This run uses the ASAP7 PDK with modified .lib files. The gates' delay, capacitance and power values were changed, so the results differ from those of the original ASAP7. The other PDK files (.lef, .gds, wire RC) are unchanged.

`src/rtl/match_count_accum.sv`:
```
// match_count_accum: gathers per-index match counts and sticky aligned-match
// flags over a window of input beats. When the window closes, the result is
// presented to the downstream max tree with a valid/ready handshake.
module match_count_accum #(
    parameter int NUM_IDX = 16,
    parameter int WIDTH   = 2,
    parameter int WINDOW  = 8
) (
    input  logic                     i_clk,
    input  logic                     i_rst_n,
    input  logic                     i_valid,
    output logic                     o_ready,
    input  logic [NUM_IDX-1:0]       i_match,
    input  logic [NUM_IDX-1:0]       i_align,
    input  logic                     i_last,
    output logic                     o_valid,
    input  logic                     i_ready,
    output logic [NUM_IDX*WIDTH-1:0] o_count,
    output logic [NUM_IDX-1:0]       o_align,
    output logic [7:0]               o_beats
);

    typedef enum logic {ACCUM = 1'b0, HOLD = 1'b1} state_t;

    localparam logic [WIDTH-1:0] CNT_MAX = '1;
    localparam logic [WIDTH-1:0] CNT_ONE = {{(WIDTH-1){1'b0}}, 1'b1};
    // The window closes on the beat that arrives while the counter shows
    // WINDOW-1 beats. With WINDOW=256 a full window reads back as 0 beats
    // because the counter is 8 bits wide.
    localparam logic [7:0]       LAST_BEAT = 8'(WINDOW - 1);

    state_t                          state_q, state_d;
    logic [NUM_IDX-1:0][WIDTH-1:0]   count_q, count_d;
    logic [NUM_IDX-1:0]              align_q, align_d;
    logic [7:0]                      beats_q, beats_d;

    assign o_ready = (state_q == ACCUM);
    assign o_valid = (state_q == HOLD);
    assign o_count = count_q;
    assign o_align = align_q;
    assign o_beats = beats_q;

    // Next-state: accumulate accepted beats, close the window, clear on consume
    always_comb begin
        state_d = state_q;
        count_d = count_q;
        align_d = align_q;
        beats_d = beats_q;
        case (state_q)
            ACCUM: begin
                if (i_valid) begin
                    for (int k = 0; k < NUM_IDX; k++) begin
                        if (i_match[k]) begin
                            if (count_q[k] != CNT_MAX)
                                count_d[k] = count_q[k] + CNT_ONE;
                            if (i_align[k])
                                align_d[k] = 1'b1;
                        end
                    end
                    beats_d = beats_q + 8'd1;
                    if (i_last || (beats_q == LAST_BEAT))
                        state_d = HOLD;
                end
            end
            HOLD: begin
                if (i_ready) begin
                    count_d = '0;
                    align_d = '0;
                    beats_d = '0;
                    state_d = ACCUM;
                end
            end
            default: state_d = ACCUM;
        endcase
    end

    // State and window registers. Reset discards any partial or held window.
    always_ff @(posedge i_clk or negedge i_rst_n) begin
        if (!i_rst_n) begin
            state_q <= ACCUM;
            count_q <= '0;
            align_q <= '0;
            beats_q <= '0;
        end else begin
            state_q <= state_d;
            count_q <= count_d;
            align_q <= align_d;
            beats_q <= beats_d;
        end
    end

endmodule

```
`config.mk`:
```
export PLATFORM = asap7
export DESIGN_NAME = match_count_accum
export DESIGN_NICKNAME = d
export VERILOG_FILES = /design/src/rtl/match_count_accum.sv
export SDC_FILE = /design/constraint.sdc
export NUM_CORES = 1
export LEC_CHECK = 0
export BUFFER_PORTS_ARGS = -buffer_cell BUFx2_ASAP7_75t_R
export CAP_MARGIN = 20
export CORE_ASPECT_RATIO = 1.4
export CORE_UTILIZATION = 45
export CORNER = TC
export CTS_CLUSTER_DIAMETER = 30
export DETAILED_ROUTE_END_ITERATION = 6
export PLACE_DENSITY = 0.71
export SETUP_SLACK_MARGIN = 20.0
export SLEW_MARGIN = 20
export SYNTH_ARGS = -nofsm -noshare
export SYNTH_HDL_FRONTEND = slang
export SYNTH_SLANG_ARGS = --single-unit
export TC_NLDM_LIB_FILES = /design/modified/asap7sc7p5t_AO_RVT_TT_nldm_211120.lib /design/modified/asap7sc7p5t_INVBUF_RVT_TT_nldm_220122.lib /design/modified/asap7sc7p5t_OA_RVT_TT_nldm_211120.lib /design/modified/asap7sc7p5t_SIMPLE_RVT_TT_nldm_211120.lib /design/modified/asap7sc7p5t_SEQ_RVT_TT_nldm_220123.lib
```
`constraint.sdc`:
```
# times in ps, capacitances in fF
create_clock -name i_clk -period 520 [get_ports i_clk]
set_input_delay 26 -clock i_clk [delete_from_list [all_inputs] [get_ports i_clk]]
set_output_delay 26 -clock i_clk [all_outputs]
set_load 2 [all_outputs]
```
`asap7_excerpts/config.mk`:
```
# From asap7/config.mk (excerpt)
# A value set with ?= is a default, which the design's own settings replace.
export DONT_USE_CELLS          = *x1p*_ASAP7* *xp*_ASAP7*
export DONT_USE_CELLS          += SDF* ICG*
export IO_PLACER_H             ?= M4
export IO_PLACER_V             ?= M5
export PLACE_DENSITY ?= 0.60
export MIN_ROUTING_LAYER       ?= M2
export MIN_CLK_ROUTING_LAYER   ?= M4
export MAX_ROUTING_LAYER       ?= M7
```
`asap7_excerpts/tech.lef`:
```
# From asap7/lef/asap7_tech_1x_201209.lef (excerpt)
LAYER M2
  TYPE ROUTING ;
  DIRECTION HORIZONTAL ;
  WIDTH 0.018 ;
  PITCH 0.045 0.036 ;
END M2
LAYER M3
  TYPE ROUTING ;
  DIRECTION VERTICAL ;
  PITCH 0.036 ;
  WIDTH 0.018 ;
END M3
LAYER M4
  TYPE ROUTING ;
  DIRECTION HORIZONTAL ;
  PITCH 0.048 ;
  WIDTH 0.024 ;
END M4
LAYER M5
  TYPE ROUTING ;
  DIRECTION VERTICAL ;
  PITCH 0.048 ;
  WIDTH 0.024 ;
END M5
LAYER M6
  TYPE ROUTING ;
  DIRECTION HORIZONTAL ;
  PITCH 0.064 ;
  WIDTH 0.032 ;
END M6
LAYER M7
  TYPE ROUTING ;
  DIRECTION VERTICAL ;
  PITCH 0.064 ;
  WIDTH 0.032 ;
  TYPE ROUTING ;
  DIRECTION VERTICAL ;
END M7
# From asap7/lef/asap7sc7p5t_28_R_1x_220121a.lef (excerpt)
SITE asap7sc7p5t
  CLASS CORE ;
  SIZE 0.054 BY 0.270 ;
END asap7sc7p5t
```
`asap7_excerpts/setRC.tcl`:
```
# From asap7/setRC.tcl (excerpt)
# kohm/um and fF/um, for estimates until the routed wires are extracted.
set_layer_rc -layer M2 -resistance 4.62311E-02 -capacitance 1.84542E-01
set_layer_rc -layer M3 -resistance 3.63251E-02 -capacitance 1.53955E-01
set_layer_rc -layer M4 -resistance 2.03083E-02 -capacitance 1.89434E-01
set_layer_rc -layer M5 -resistance 1.93005E-02 -capacitance 1.71593E-01
set_layer_rc -layer M6 -resistance 1.18619E-02 -capacitance 1.76146E-01
set_layer_rc -layer M7 -resistance 1.25311E-02 -capacitance 1.47030E-01
set_wire_rc -signal -resistance 3.23151E-02 -capacitance 1.73323E-01
set_wire_rc -clock -resistance 5.13971E-02 -capacitance 1.44549E-01
```
`asap7_excerpts/modified/cells.lib`:
```
/* modified .lib (not the original values) */
/* An excerpt, not the whole library; the values are the modified ones that the flow read. Cells:
   for some kinds of gate, the type with the most instances after synthesis. Some cells of the worst
   setup path after synthesis are included. Delay tables are given for some arcs of that path, cut
   to the rows and columns near its slews and loads. Further tables are examples, with their first
   few index points only. Units and nominal conditions, the same in each file, are given once. Other
   cells, attributes and tables are omitted. */
/* /design/modified/asap7sc7p5t_AO_RVT_TT_nldm_211120.lib (modified) */
library (asap7sc7p5t_AO_RVT_TT_nldm_211120) {
  delay_model : table_lookup;
  capacitive_load_unit (1,ff);
  leakage_power_unit : "1pW";
  time_unit : "1ps";
  voltage_unit : "1V";
  nom_voltage : 0.7;
  lu_table_template (delay_template_7x7_x1) {
    variable_1 : input_net_transition;
    variable_2 : total_output_net_capacitance;
  }
  power_lut_template (power_template_7x7_x1) {
    variable_1 : input_transition_time;
    variable_2 : total_output_net_capacitance;
  }
  cell (AO21x1_ASAP7_75t_R) {
    area : 0.08748;
    leakage_power () {
      value : 145.6;
    }
    pin (Y) {
      direction : output;
      function : "(A1 * A2) + (B)";
      timing () {
        related_pin : "A2";
        timing_sense : positive_unate;
        timing_type : combinational;
        cell_rise (delay_template_7x7_x1) {
          index_1 ("5, 10, 20");
          index_2 ("0.72, 1.44");
          values ( \
            "19.9965, 23.9251", \
            "21.8117, 25.7323", \
            "25.2555, 29.1618" \
          );
        }
      }
      internal_power () {
        related_pin : "B";
        when : "(!A1 * !A2)";
        rise_power (power_template_7x7_x1) {
          index_1 ("5, 10");
          index_2 ("0.72, 1.44, 2.88");
          values ( \
            "0.0838898, 0.0872546, 0.0900094", \
            "0.080437, 0.0836117, 0.0864677" \
          );
        }
      }
    }
    pin (A1) {
      direction : input;
      capacitance : 0.656109;
      rise_capacitance : 0.656109;
      fall_capacitance : 0.646025;
    }
    pin (A2) {
      direction : input;
      capacitance : 0.672624;
      rise_capacitance : 0.672624;
      fall_capacitance : 0.67214;
    }
    pin (B) {
      direction : input;
      capacitance : 0.67347;
      rise_capacitance : 0.666122;
      fall_capacitance : 0.67347;
    }
  }
}
/* /design/modified/asap7sc7p5t_INVBUF_RVT_TT_nldm_220122.lib (modified) */
library (asap7sc7p5t_INVBUF_RVT_TT_nldm_211120) {
  lu_table_template (delay_template_7x7_x1) {
    variable_1 : input_net_transition;
    variable_2 : total_output_net_capacitance;
  }
  power_lut_template (power_template_7x7_x1) {
    variable_1 : input_transition_time;
    variable_2 : total_output_net_capacitance;
  }
  cell (BUFx12f_ASAP7_75t_R) {
    area : 0.26244;
    leakage_power () {
      value : 572.981;
    }
    pin (Y) {
      direction : output;
      function : "A";
      timing () {
        related_pin : "A";
        timing_sense : positive_unate;
        timing_type : combinational;
        cell_rise (delay_template_7x7_x1) {
          index_1 ("10, 20, 40, 80");
          index_2 ("5.76, 11.52, 23.04");
          values ( \
            "12.0423, 13.8784, 17.0744", \
            "14.3377, 16.165, 19.3633", \
            "17.794, 19.6687, 22.9317", \
            "22.5446, 24.4974, 27.7851" \
          );
        }
      }
    }
    pin (A) {
      direction : input;
      capacitance : 3.04574;
      rise_capacitance : 3.04574;
      fall_capacitance : 3.04383;
    }
  }
  cell (INVx1_ASAP7_75t_R) {
    area : 0.04374;
    leakage_power () {
      value : 37.3459;
    }
    pin (Y) {
      direction : output;
      function : "!A";
      timing () {
        related_pin : "A";
        timing_sense : negative_unate;
        timing_type : combinational;
        cell_rise (delay_template_7x7_x1) {
          index_1 ("5, 10, 20");
          index_2 ("0.72, 1.44");
          values ( \
            "5.59479, 7.97141", \
            "7.04648, 9.40888", \
            "9.39049, 12.3676" \
          );
        }
      }
      internal_power () {
        related_pin : "A";
        rise_power (power_template_7x7_x1) {
          index_1 ("5, 10, 20");
          index_2 ("0.72, 1.44");
          values ( \
            "0.0814559, 0.0835872", \
            "0.0778788, 0.0798895", \
            "0.0766245, 0.0778955" \
          );
        }
      }
    }
    pin (A) {
      direction : input;
      capacitance : 0.694319;
      rise_capacitance : 0.694319;
      fall_capacitance : 0.694005;
    }
  }
}
/* /design/modified/asap7sc7p5t_OA_RVT_TT_nldm_211120.lib (modified) */
library (asap7sc7p5t_OA_RVT_TT_nldm_211120) {
  lu_table_template (delay_template_7x7_x1) {
    variable_1 : input_net_transition;
    variable_2 : total_output_net_capacitance;
  }
  cell (OA211x2_ASAP7_75t_R) {
    area : 0.11664;
    leakage_power () {
      value : 91.8987;
    }
    pin (Y) {
      direction : output;
      function : "(A1 * B * C) + (A2 * B * C)";
      timing () {
        related_pin : "A1";
        timing_sense : positive_unate;
        timing_type : combinational;
        cell_rise (delay_template_7x7_x1) {
          index_1 ("5, 10");
          index_2 ("1.44, 2.88");
          values ( \
            "16.6715, 19.3247", \
            "17.5644, 20.2209" \
          );
        }
      }
    }
    pin (A1) {
      direction : input;
      capacitance : 0.629639;
      rise_capacitance : 0.623229;
      fall_capacitance : 0.629639;
    }
    pin (A2) {
      direction : input;
      capacitance : 0.666811;
      rise_capacitance : 0.66648;
      fall_capacitance : 0.666811;
    }
    pin (B) {
      direction : input;
      capacitance : 0.508017;
      rise_capacitance : 0.508017;
      fall_capacitance : 0.499938;
    }
    pin (C) {
      direction : input;
      capacitance : 0.521746;
      rise_capacitance : 0.521746;
      fall_capacitance : 0.510654;
    }
  }
}
/* /design/modified/asap7sc7p5t_SIMPLE_RVT_TT_nldm_211120.lib (modified) */
library (asap7sc7p5t_SIMPLE_RVT_TT_nldm_211120) {
  lu_table_template (delay_template_7x7_x1) {
    variable_1 : input_net_transition;
    variable_2 : total_output_net_capacitance;
  }
  cell (AND2x4_ASAP7_75t_R) {
    area : 0.1458;
    leakage_power () {
      value : 281.599;
    }
    pin (Y) {
      direction : output;
      function : "(A * B)";
      timing () {
        related_pin : "B";
        timing_sense : positive_unate;
        timing_type : combinational;
        cell_rise (delay_template_7x7_x1) {
          index_1 ("10, 20");
          index_2 ("2.88, 5.76");
          values ( \
            "20.5825, 24.2343", \
            "23.8446, 27.4872" \
          );
        }
      }
    }
    pin (A) {
      direction : input;
      capacitance : 1.08419;
      rise_capacitance : 1.08419;
      fall_capacitance : 1.06015;
    }
    pin (B) {
      direction : input;
      capacitance : 1.0456;
      rise_capacitance : 1.04458;
      fall_capacitance : 1.0456;
    }
  }
  cell (AND3x4_ASAP7_75t_R) {
    area : 0.20412;
    pin (Y) {
      direction : output;
      function : "(A * B * C)";
      timing () {
        related_pin : "A";
        timing_sense : positive_unate;
        timing_type : combinational;
        cell_rise (delay_template_7x7_x1) {
          index_1 ("5, 10");
          index_2 ("2.88, 5.76");
          values ( \
            "25.8035, 30.1147", \
            "27.3319, 31.481" \
          );
        }
      }
    }
    pin (A) {
      direction : input;
      capacitance : 1.05461;
      rise_capacitance : 1.0531;
      fall_capacitance : 1.05461;
    }
    pin (B) {
      direction : input;
      capacitance : 1.01001;
      rise_capacitance : 1.01001;
      fall_capacitance : 0.971354;
    }
    pin (C) {
      direction : input;
      capacitance : 1.04388;
      rise_capacitance : 1.04388;
      fall_capacitance : 1.0041;
    }
  }
  cell (NAND2x1_ASAP7_75t_R) {
    area : 0.08748;
    leakage_power () {
      value : 90.3231;
    }
    pin (Y) {
      direction : output;
      function : "(!A) + (!B)";
      timing () {
        related_pin : "A";
        timing_sense : negative_unate;
        timing_type : combinational;
        cell_rise (delay_template_7x7_x1) {
          index_1 ("5, 10");
          index_2 ("0.72, 1.44");
          values ( \
            "7.8866, 10.1394", \
            "9.1903, 11.517" \
          );
        }
      }
    }
    pin (A) {
      direction : input;
      capacitance : 1.15851;
      rise_capacitance : 1.15851;
      fall_capacitance : 1.11615;
    }
    pin (B) {
      direction : input;
      capacitance : 1.15869;
      rise_capacitance : 1.15695;
      fall_capacitance : 1.15869;
    }
  }
  cell (NOR3x1_ASAP7_75t_R) {
    area : 0.16038;
    leakage_power () {
      value : 104.928;
    }
    pin (Y) {
      direction : output;
      function : "(!A * !B * !C)";
      timing () {
        related_pin : "A";
        timing_sense : negative_unate;
        timing_type : combinational;
        cell_rise (delay_template_7x7_x1) {
          index_1 ("5, 10");
          index_2 ("0.72, 1.44");
          values ( \
            "5.95618, 7.89822", \
            "6.83157, 8.82746" \
          );
        }
      }
    }
    pin (A) {
      direction : input;
      capacitance : 1.38163;
      rise_capacitance : 1.38163;
      fall_capacitance : 1.3784;
    }
    pin (B) {
      direction : input;
      capacitance : 1.34212;
      rise_capacitance : 1.28832;
      fall_capacitance : 1.34212;
    }
    pin (C) {
      direction : input;
      capacitance : 1.29696;
      rise_capacitance : 1.23748;
      fall_capacitance : 1.29696;
    }
  }
  cell (OR2x2_ASAP7_75t_R) {
    area : 0.08748;
    leakage_power () {
      value : 97.6209;
    }
    pin (Y) {
      direction : output;
      function : "(A) + (B)";
      timing () {
        related_pin : "A";
        timing_sense : positive_unate;
        timing_type : combinational;
        cell_rise (delay_template_7x7_x1) {
          index_1 ("5, 10, 20");
          index_2 ("1.44, 2.88, 5.76");
          values ( \
            "16.2604, 19.2253, 24.5293", \
            "17.8108, 20.7898, 26.0962", \
            "20.7702, 23.7107, 29.0149" \
          );
        }
      }
    }
    pin (A) {
      direction : input;
      capacitance : 0.719538;
      rise_capacitance : 0.70355;
      fall_capacitance : 0.719538;
    }
    pin (B) {
      direction : input;
      capacitance : 0.739485;
      rise_capacitance : 0.739485;
      fall_capacitance : 0.737774;
    }
  }
  cell (TIEHIx1_ASAP7_75t_R) {
    area : 0.04374;
    leakage_power () {
      value : 1.01713;
    }
    pin (H) {
      direction : output;
      function : "1";
    }
  }
}
/* /design/modified/asap7sc7p5t_SEQ_RVT_TT_nldm_220123.lib (modified) */
library (asap7sc7p5t_SEQ_RVT_TT_nldm_220123) {
  lu_table_template (delay_template_7x7) {
    variable_1 : input_net_transition;
    variable_2 : total_output_net_capacitance;
  }
  power_lut_template (passive_power_template_7x1) {
    variable_1 : input_transition_time;
  }
  cell (DFFASRHQNx1_ASAP7_75t_R) {
    area : 0.37908;
    leakage_power () {
      value : 239.501;
    }
    pin (QN) {
      direction : output;
      function : "IQN";
      timing () {
        related_pin : "CLK";
        timing_sense : non_unate;
        timing_type : rising_edge;
        cell_rise (delay_template_7x7) {
          index_1 ("5, 10, 20");
          index_2 ("2.88, 5.76");
          values ( \
            "68.9017, 83.8552", \
            "70.7342, 85.6887", \
            "74.2995, 89.2488" \
          );
        }
      }
    }
    pin (CLK) {
      direction : input;
      capacitance : 0.462899;
      rise_capacitance : 0.462899;
      fall_capacitance : 0.461096;
      internal_power () {
        when : "(!D * !RESETN * !SETN * !QN)";
        rise_power (passive_power_template_7x1) {
          index_1 ("5, 10");
          values ( \
            "0.240313, 0.237697" \
          );
        }
      }
    }
    pin (D) {
      direction : input;
      capacitance : 0.561679;
      rise_capacitance : 0.561679;
      fall_capacitance : 0.558755;
    }
    pin (RESETN) {
      direction : input;
      capacitance : 0.73979;
      rise_capacitance : 0.73979;
      fall_capacitance : 0.737324;
    }
    pin (SETN) {
      direction : input;
      capacitance : 1.07945;
      rise_capacitance : 1.07724;
      fall_capacitance : 1.07945;
    }
    ff (IQN,IQNN) {
      clear : "!SETN";
      clocked_on : "CLK";
      next_state : "!D";
      preset : "!RESETN";
    }
  }
}
```
The following results are with the modified .lib, not the original.
* The excerpt's cells in the synthesized netlist
** Cells by type
- DFFASRHQNx1 :: count 57, area of all instances 21.608 um^2
- INVx1 :: count 57, area of all instances 2.493 um^2
- AO21x1 :: count 21, area of all instances 1.837 um^2
- NAND2x1 :: count 16, area of all instances 1.400 um^2
- OA211x2 :: count 13, area of all instances 1.516 um^2
- AND2x4 :: count 12, area of all instances 1.750 um^2
- AND3x4 :: count 11, area of all instances 2.245 um^2
- OR2x2 :: count 10, area of all instances 0.875 um^2
- BUFx12f :: count 4, area of all instances 1.050 um^2
- NOR3x1 :: count 2, area of all instances 0.321 um^2
- TIEHIx1 :: count 1, area of all instances 0.044 um^2
- other types (23) :: count 69, area of all instances 8.267 um^2
- total :: count 273, area of all instances 43.405 um^2

* Worst setup path after synthesis, arc by arc
Ideal clock, no wire load.
** Launch
- Path type :: register to register
- Clock arrival at the launching flip-flop :: 0.0 ps
** Arcs
- DFFASRHQNx1 :: timing arc CLK -> QN, transitions rise -> rise, input slew 0.0 ps, load capacitance 5.05 fF, cell delay 78.3 ps
- BUFx12f :: timing arc A -> Y, transitions rise -> rise, input slew 60.7 ps, load capacitance 13.77 fF, cell delay 22.8 ps
- BUFx12f :: timing arc A -> Y, transitions rise -> rise, input slew 12.2 ps, load capacitance 10.53 fF, cell delay 14.1 ps
- AND3x4 :: timing arc A -> Y, transitions rise -> rise, input slew 9.4 ps, load capacitance 2.57 fF, cell delay 26.7 ps
- AO21x1 :: timing arc A2 -> Y, transitions rise -> rise, input slew 14.0 ps, load capacitance 1.04 fF, cell delay 25.0 ps
- AND2x4 :: timing arc B -> Y, transitions rise -> rise, input slew 16.4 ps, load capacitance 0.56 fF, cell delay 19.7 ps
** At the end point
- Arrival time :: 186.6 ps
- Data required time :: 500.4 ps
- Path slack :: 313.8 ps

The following results are with the modified .lib, not the original.
==> out/summary.txt <==
Status - complete, but fails checks
Failing checks - hold timing
Max Cap Viol - 0
Post-synthesis sequential area ratio - 49.8%
Critical Path End Type - flip-flop
Worst hold slack - -10.7 ps
Dominant cell type by area after synthesis - DFFASRHQNx1
Total GRT Usage - 8.13%
Synthesized instance count - 273
Syn Area/Cell - 0.159 um2
Site Rows - 42
Routed wire length per instance - 1.72 um
Compound-Gate Fraction of Synth Area - 19.0%
Peak VDD IR - 2.31 mV
Vias per cell - 5.92
DRT iter0 DRCs - 33
Worst Path Arrival - 340 ps
Leak pwr - 0.0290 uW
Critical R2R Launch - o_valid
Routed vias - 3035
H-tree level count - 3
CP Class - flip-flop to flip-flop
Total negative slack - 0 ps
Die width - 10.3 um
Async set-reset flop share out of synthesis - 100%
Initial Util - 46.3%
Power per cell area - 9390 nW/um2
Clock transition at path regs - 14 ps
Post-synth top area share - 49.8%
Io pins - 95
Vias in the first global route - 3132
R2R Setup Slk - 202 ps
Seq cells post-synth - 57
Commonest cells after routing, fill and taps aside - BUFx2, INVx1, DFFASRHQNx1, TIEHIx1, AO21x1
Period utilization - 61.2%
Min cycle time layout - 318 ps
Clock Latency Late Sink - 43 ps
Slew Viols, Final - 0
Full die area - 140 um2
DRC viols - 0
Global-route wire length before repair - 1420 um
Die H - 13.6 um
Core Region - 93.7 um2
ANT cells - 0
Number of synthesis warnings - 1
M3 Track Usage GR - 17.5%
Total gr overflow - 0
Fraction of layout cells with a size suffix above 1 - 42.4%
Distinct cells, synth - 34
Commonest non-fill, non-tap cell in the layout - BUFx2
GP Congestion - 0.544
DP Wirelength - 671 um
GRT Max-Usage Layer - M3
Xor and xnor area share after synthesis - 0%
Layout area overhead - 26.3%
Worst Setup SP - o_valid
Total CTS buffers - 9
Setup crit start kind - flip-flop
Critical Path RT - 542 ps
RSZ-0062 raised after global routing - false
Top post-synthesis cells by area - DFFASRHQNx1, INVx1, AND3x4
M2 usage - 14.7%
Hold Path Class - input pin to asynchronous set/reset pin
Critical path peak fanout - 29
CTS tree - built
Layout Nets - 463
Largest net degree at the start of global routing - 58
Clock Skew - 2.40 ps
Port Buffer Count - 94
Max Buffers Root-to-Sink - 2
Clock sink count - 57
DRT antenna net count - 0
M4 Track Usage GR - 3.22%
Max_slew headroom - 30.2%
Primary FF master, synth - DFFASRHQNx1
DR pass1 iterations - 4
Post-synthesis adder-cell area fraction - 0%
Final Hold Viols - 7
Root Buffer Master - BUFx4
WL final - 884 um
Largest family of logic cells by synthesized area - simple AND/OR/NAND/NOR gates
Synthesized area - 43.4 um2
Final setup vio count - 0
Tot Pwr - 515 uW
Max Freq - 3.14 GHz
Simple-gate share of the synthesized area - 21.0%
Least-Margin Pin Slew - 224 ps
flip-flops by register name (all words and copies together), names as in the netlist:
signal,flops
o_beats,8
o_count,32
o_valid,1
o_align,16
per-stage QoR:
stage | cell area, um2 | worst slack [ps] | std cells | util (%)
finish | 54.8 | 202 | 513 | 58.5
global route | 54.8 | 187 | 513 | 58.5
CTS | 54.8 | 200 | 513 | 58.5
detailed placement | 53.5 | 197 | 498 | 57.1
global placement | 53.5 | 198 | 498 | 57.1
floorplan | 45.9 | 314 | 329 | -
metal layers:
metal	vias to the layer above	wire (um)	share of wire [%]
M1	1134	-	-
M2	1643	289	33
M3	181	454	51
M4	77	78	8.8
M5	0	62	7.0
M6	0	0	0
M7	-	0	0
path summary, 6_finish.rpt:
check	endpoint	depth (start not counted)
max reg2reg	o_align[0]	4
max	o_align[0]	4
min reg2reg	o_count[29]	1
max in group asynchronous	o_count[26]	1
min in group i_clk	o_align[0]	2
min	o_count[28]	1
logic make-up (layout without fill, tap and decap cells):
kind of cell           after synthesis  count (layout)
and+or+nand+nor                     76              76
DFF                                 57              57
AOI/OAI and AO/OA                   71              71
other                                1              57
buffers and inverters               68             168
Yosys cell counts, types with 3 or more instances:
cell and number:
AND2x2 7, AND2x4 12, AND3x1 7, AND3x4 11
AO21x1 21, AOI21x1 15, BUFx12f 4, BUFx6f 3
DFFASRHQNx1 57, INVx1 57, NAND2x1 16, OA211x2 13
OA21x2 7, OA22x2 6, OA31x2 3, OR2x2 10
OR3x1 3
cell type report:
cell class	count	area, um2
Multi-Input combinational cell	147	17.4
Sequential cell	57	21.6
Tap cell	84	2.45
Tie cell	57	2.49
Clock buffer	11	1.15
Fill cell	544	38.9
Inverter	58	2.61
Timing Repair Buffer	96	7.01
Clock inverter	3	0.131
critical path, stage by stage (launching register included):
cell         delay [ps]
DFFASRHQNx1          80
BUFx3                46
INVx6                15
NAND2x1              87
AO32x1               63
report_power, final:
group          leakage, uW  total, uW  switching, uW  internal, uW
Sequential         0.00796        208           35.3           173
Combinational       0.0200        237            145          91.9
Clock              0.00102       70.2           44.9          25.3
Total               0.0290        515            225           290
repair_timing:
item | 4_1_cts | 5_1_grt
gates resized for setup | 0 | 0
setup buffers | 0 | 0
hold buffers | 1 | 0
hold endpoints to repair | 1 | 0
Note: power is estimated with default switching activity, not from simulation.
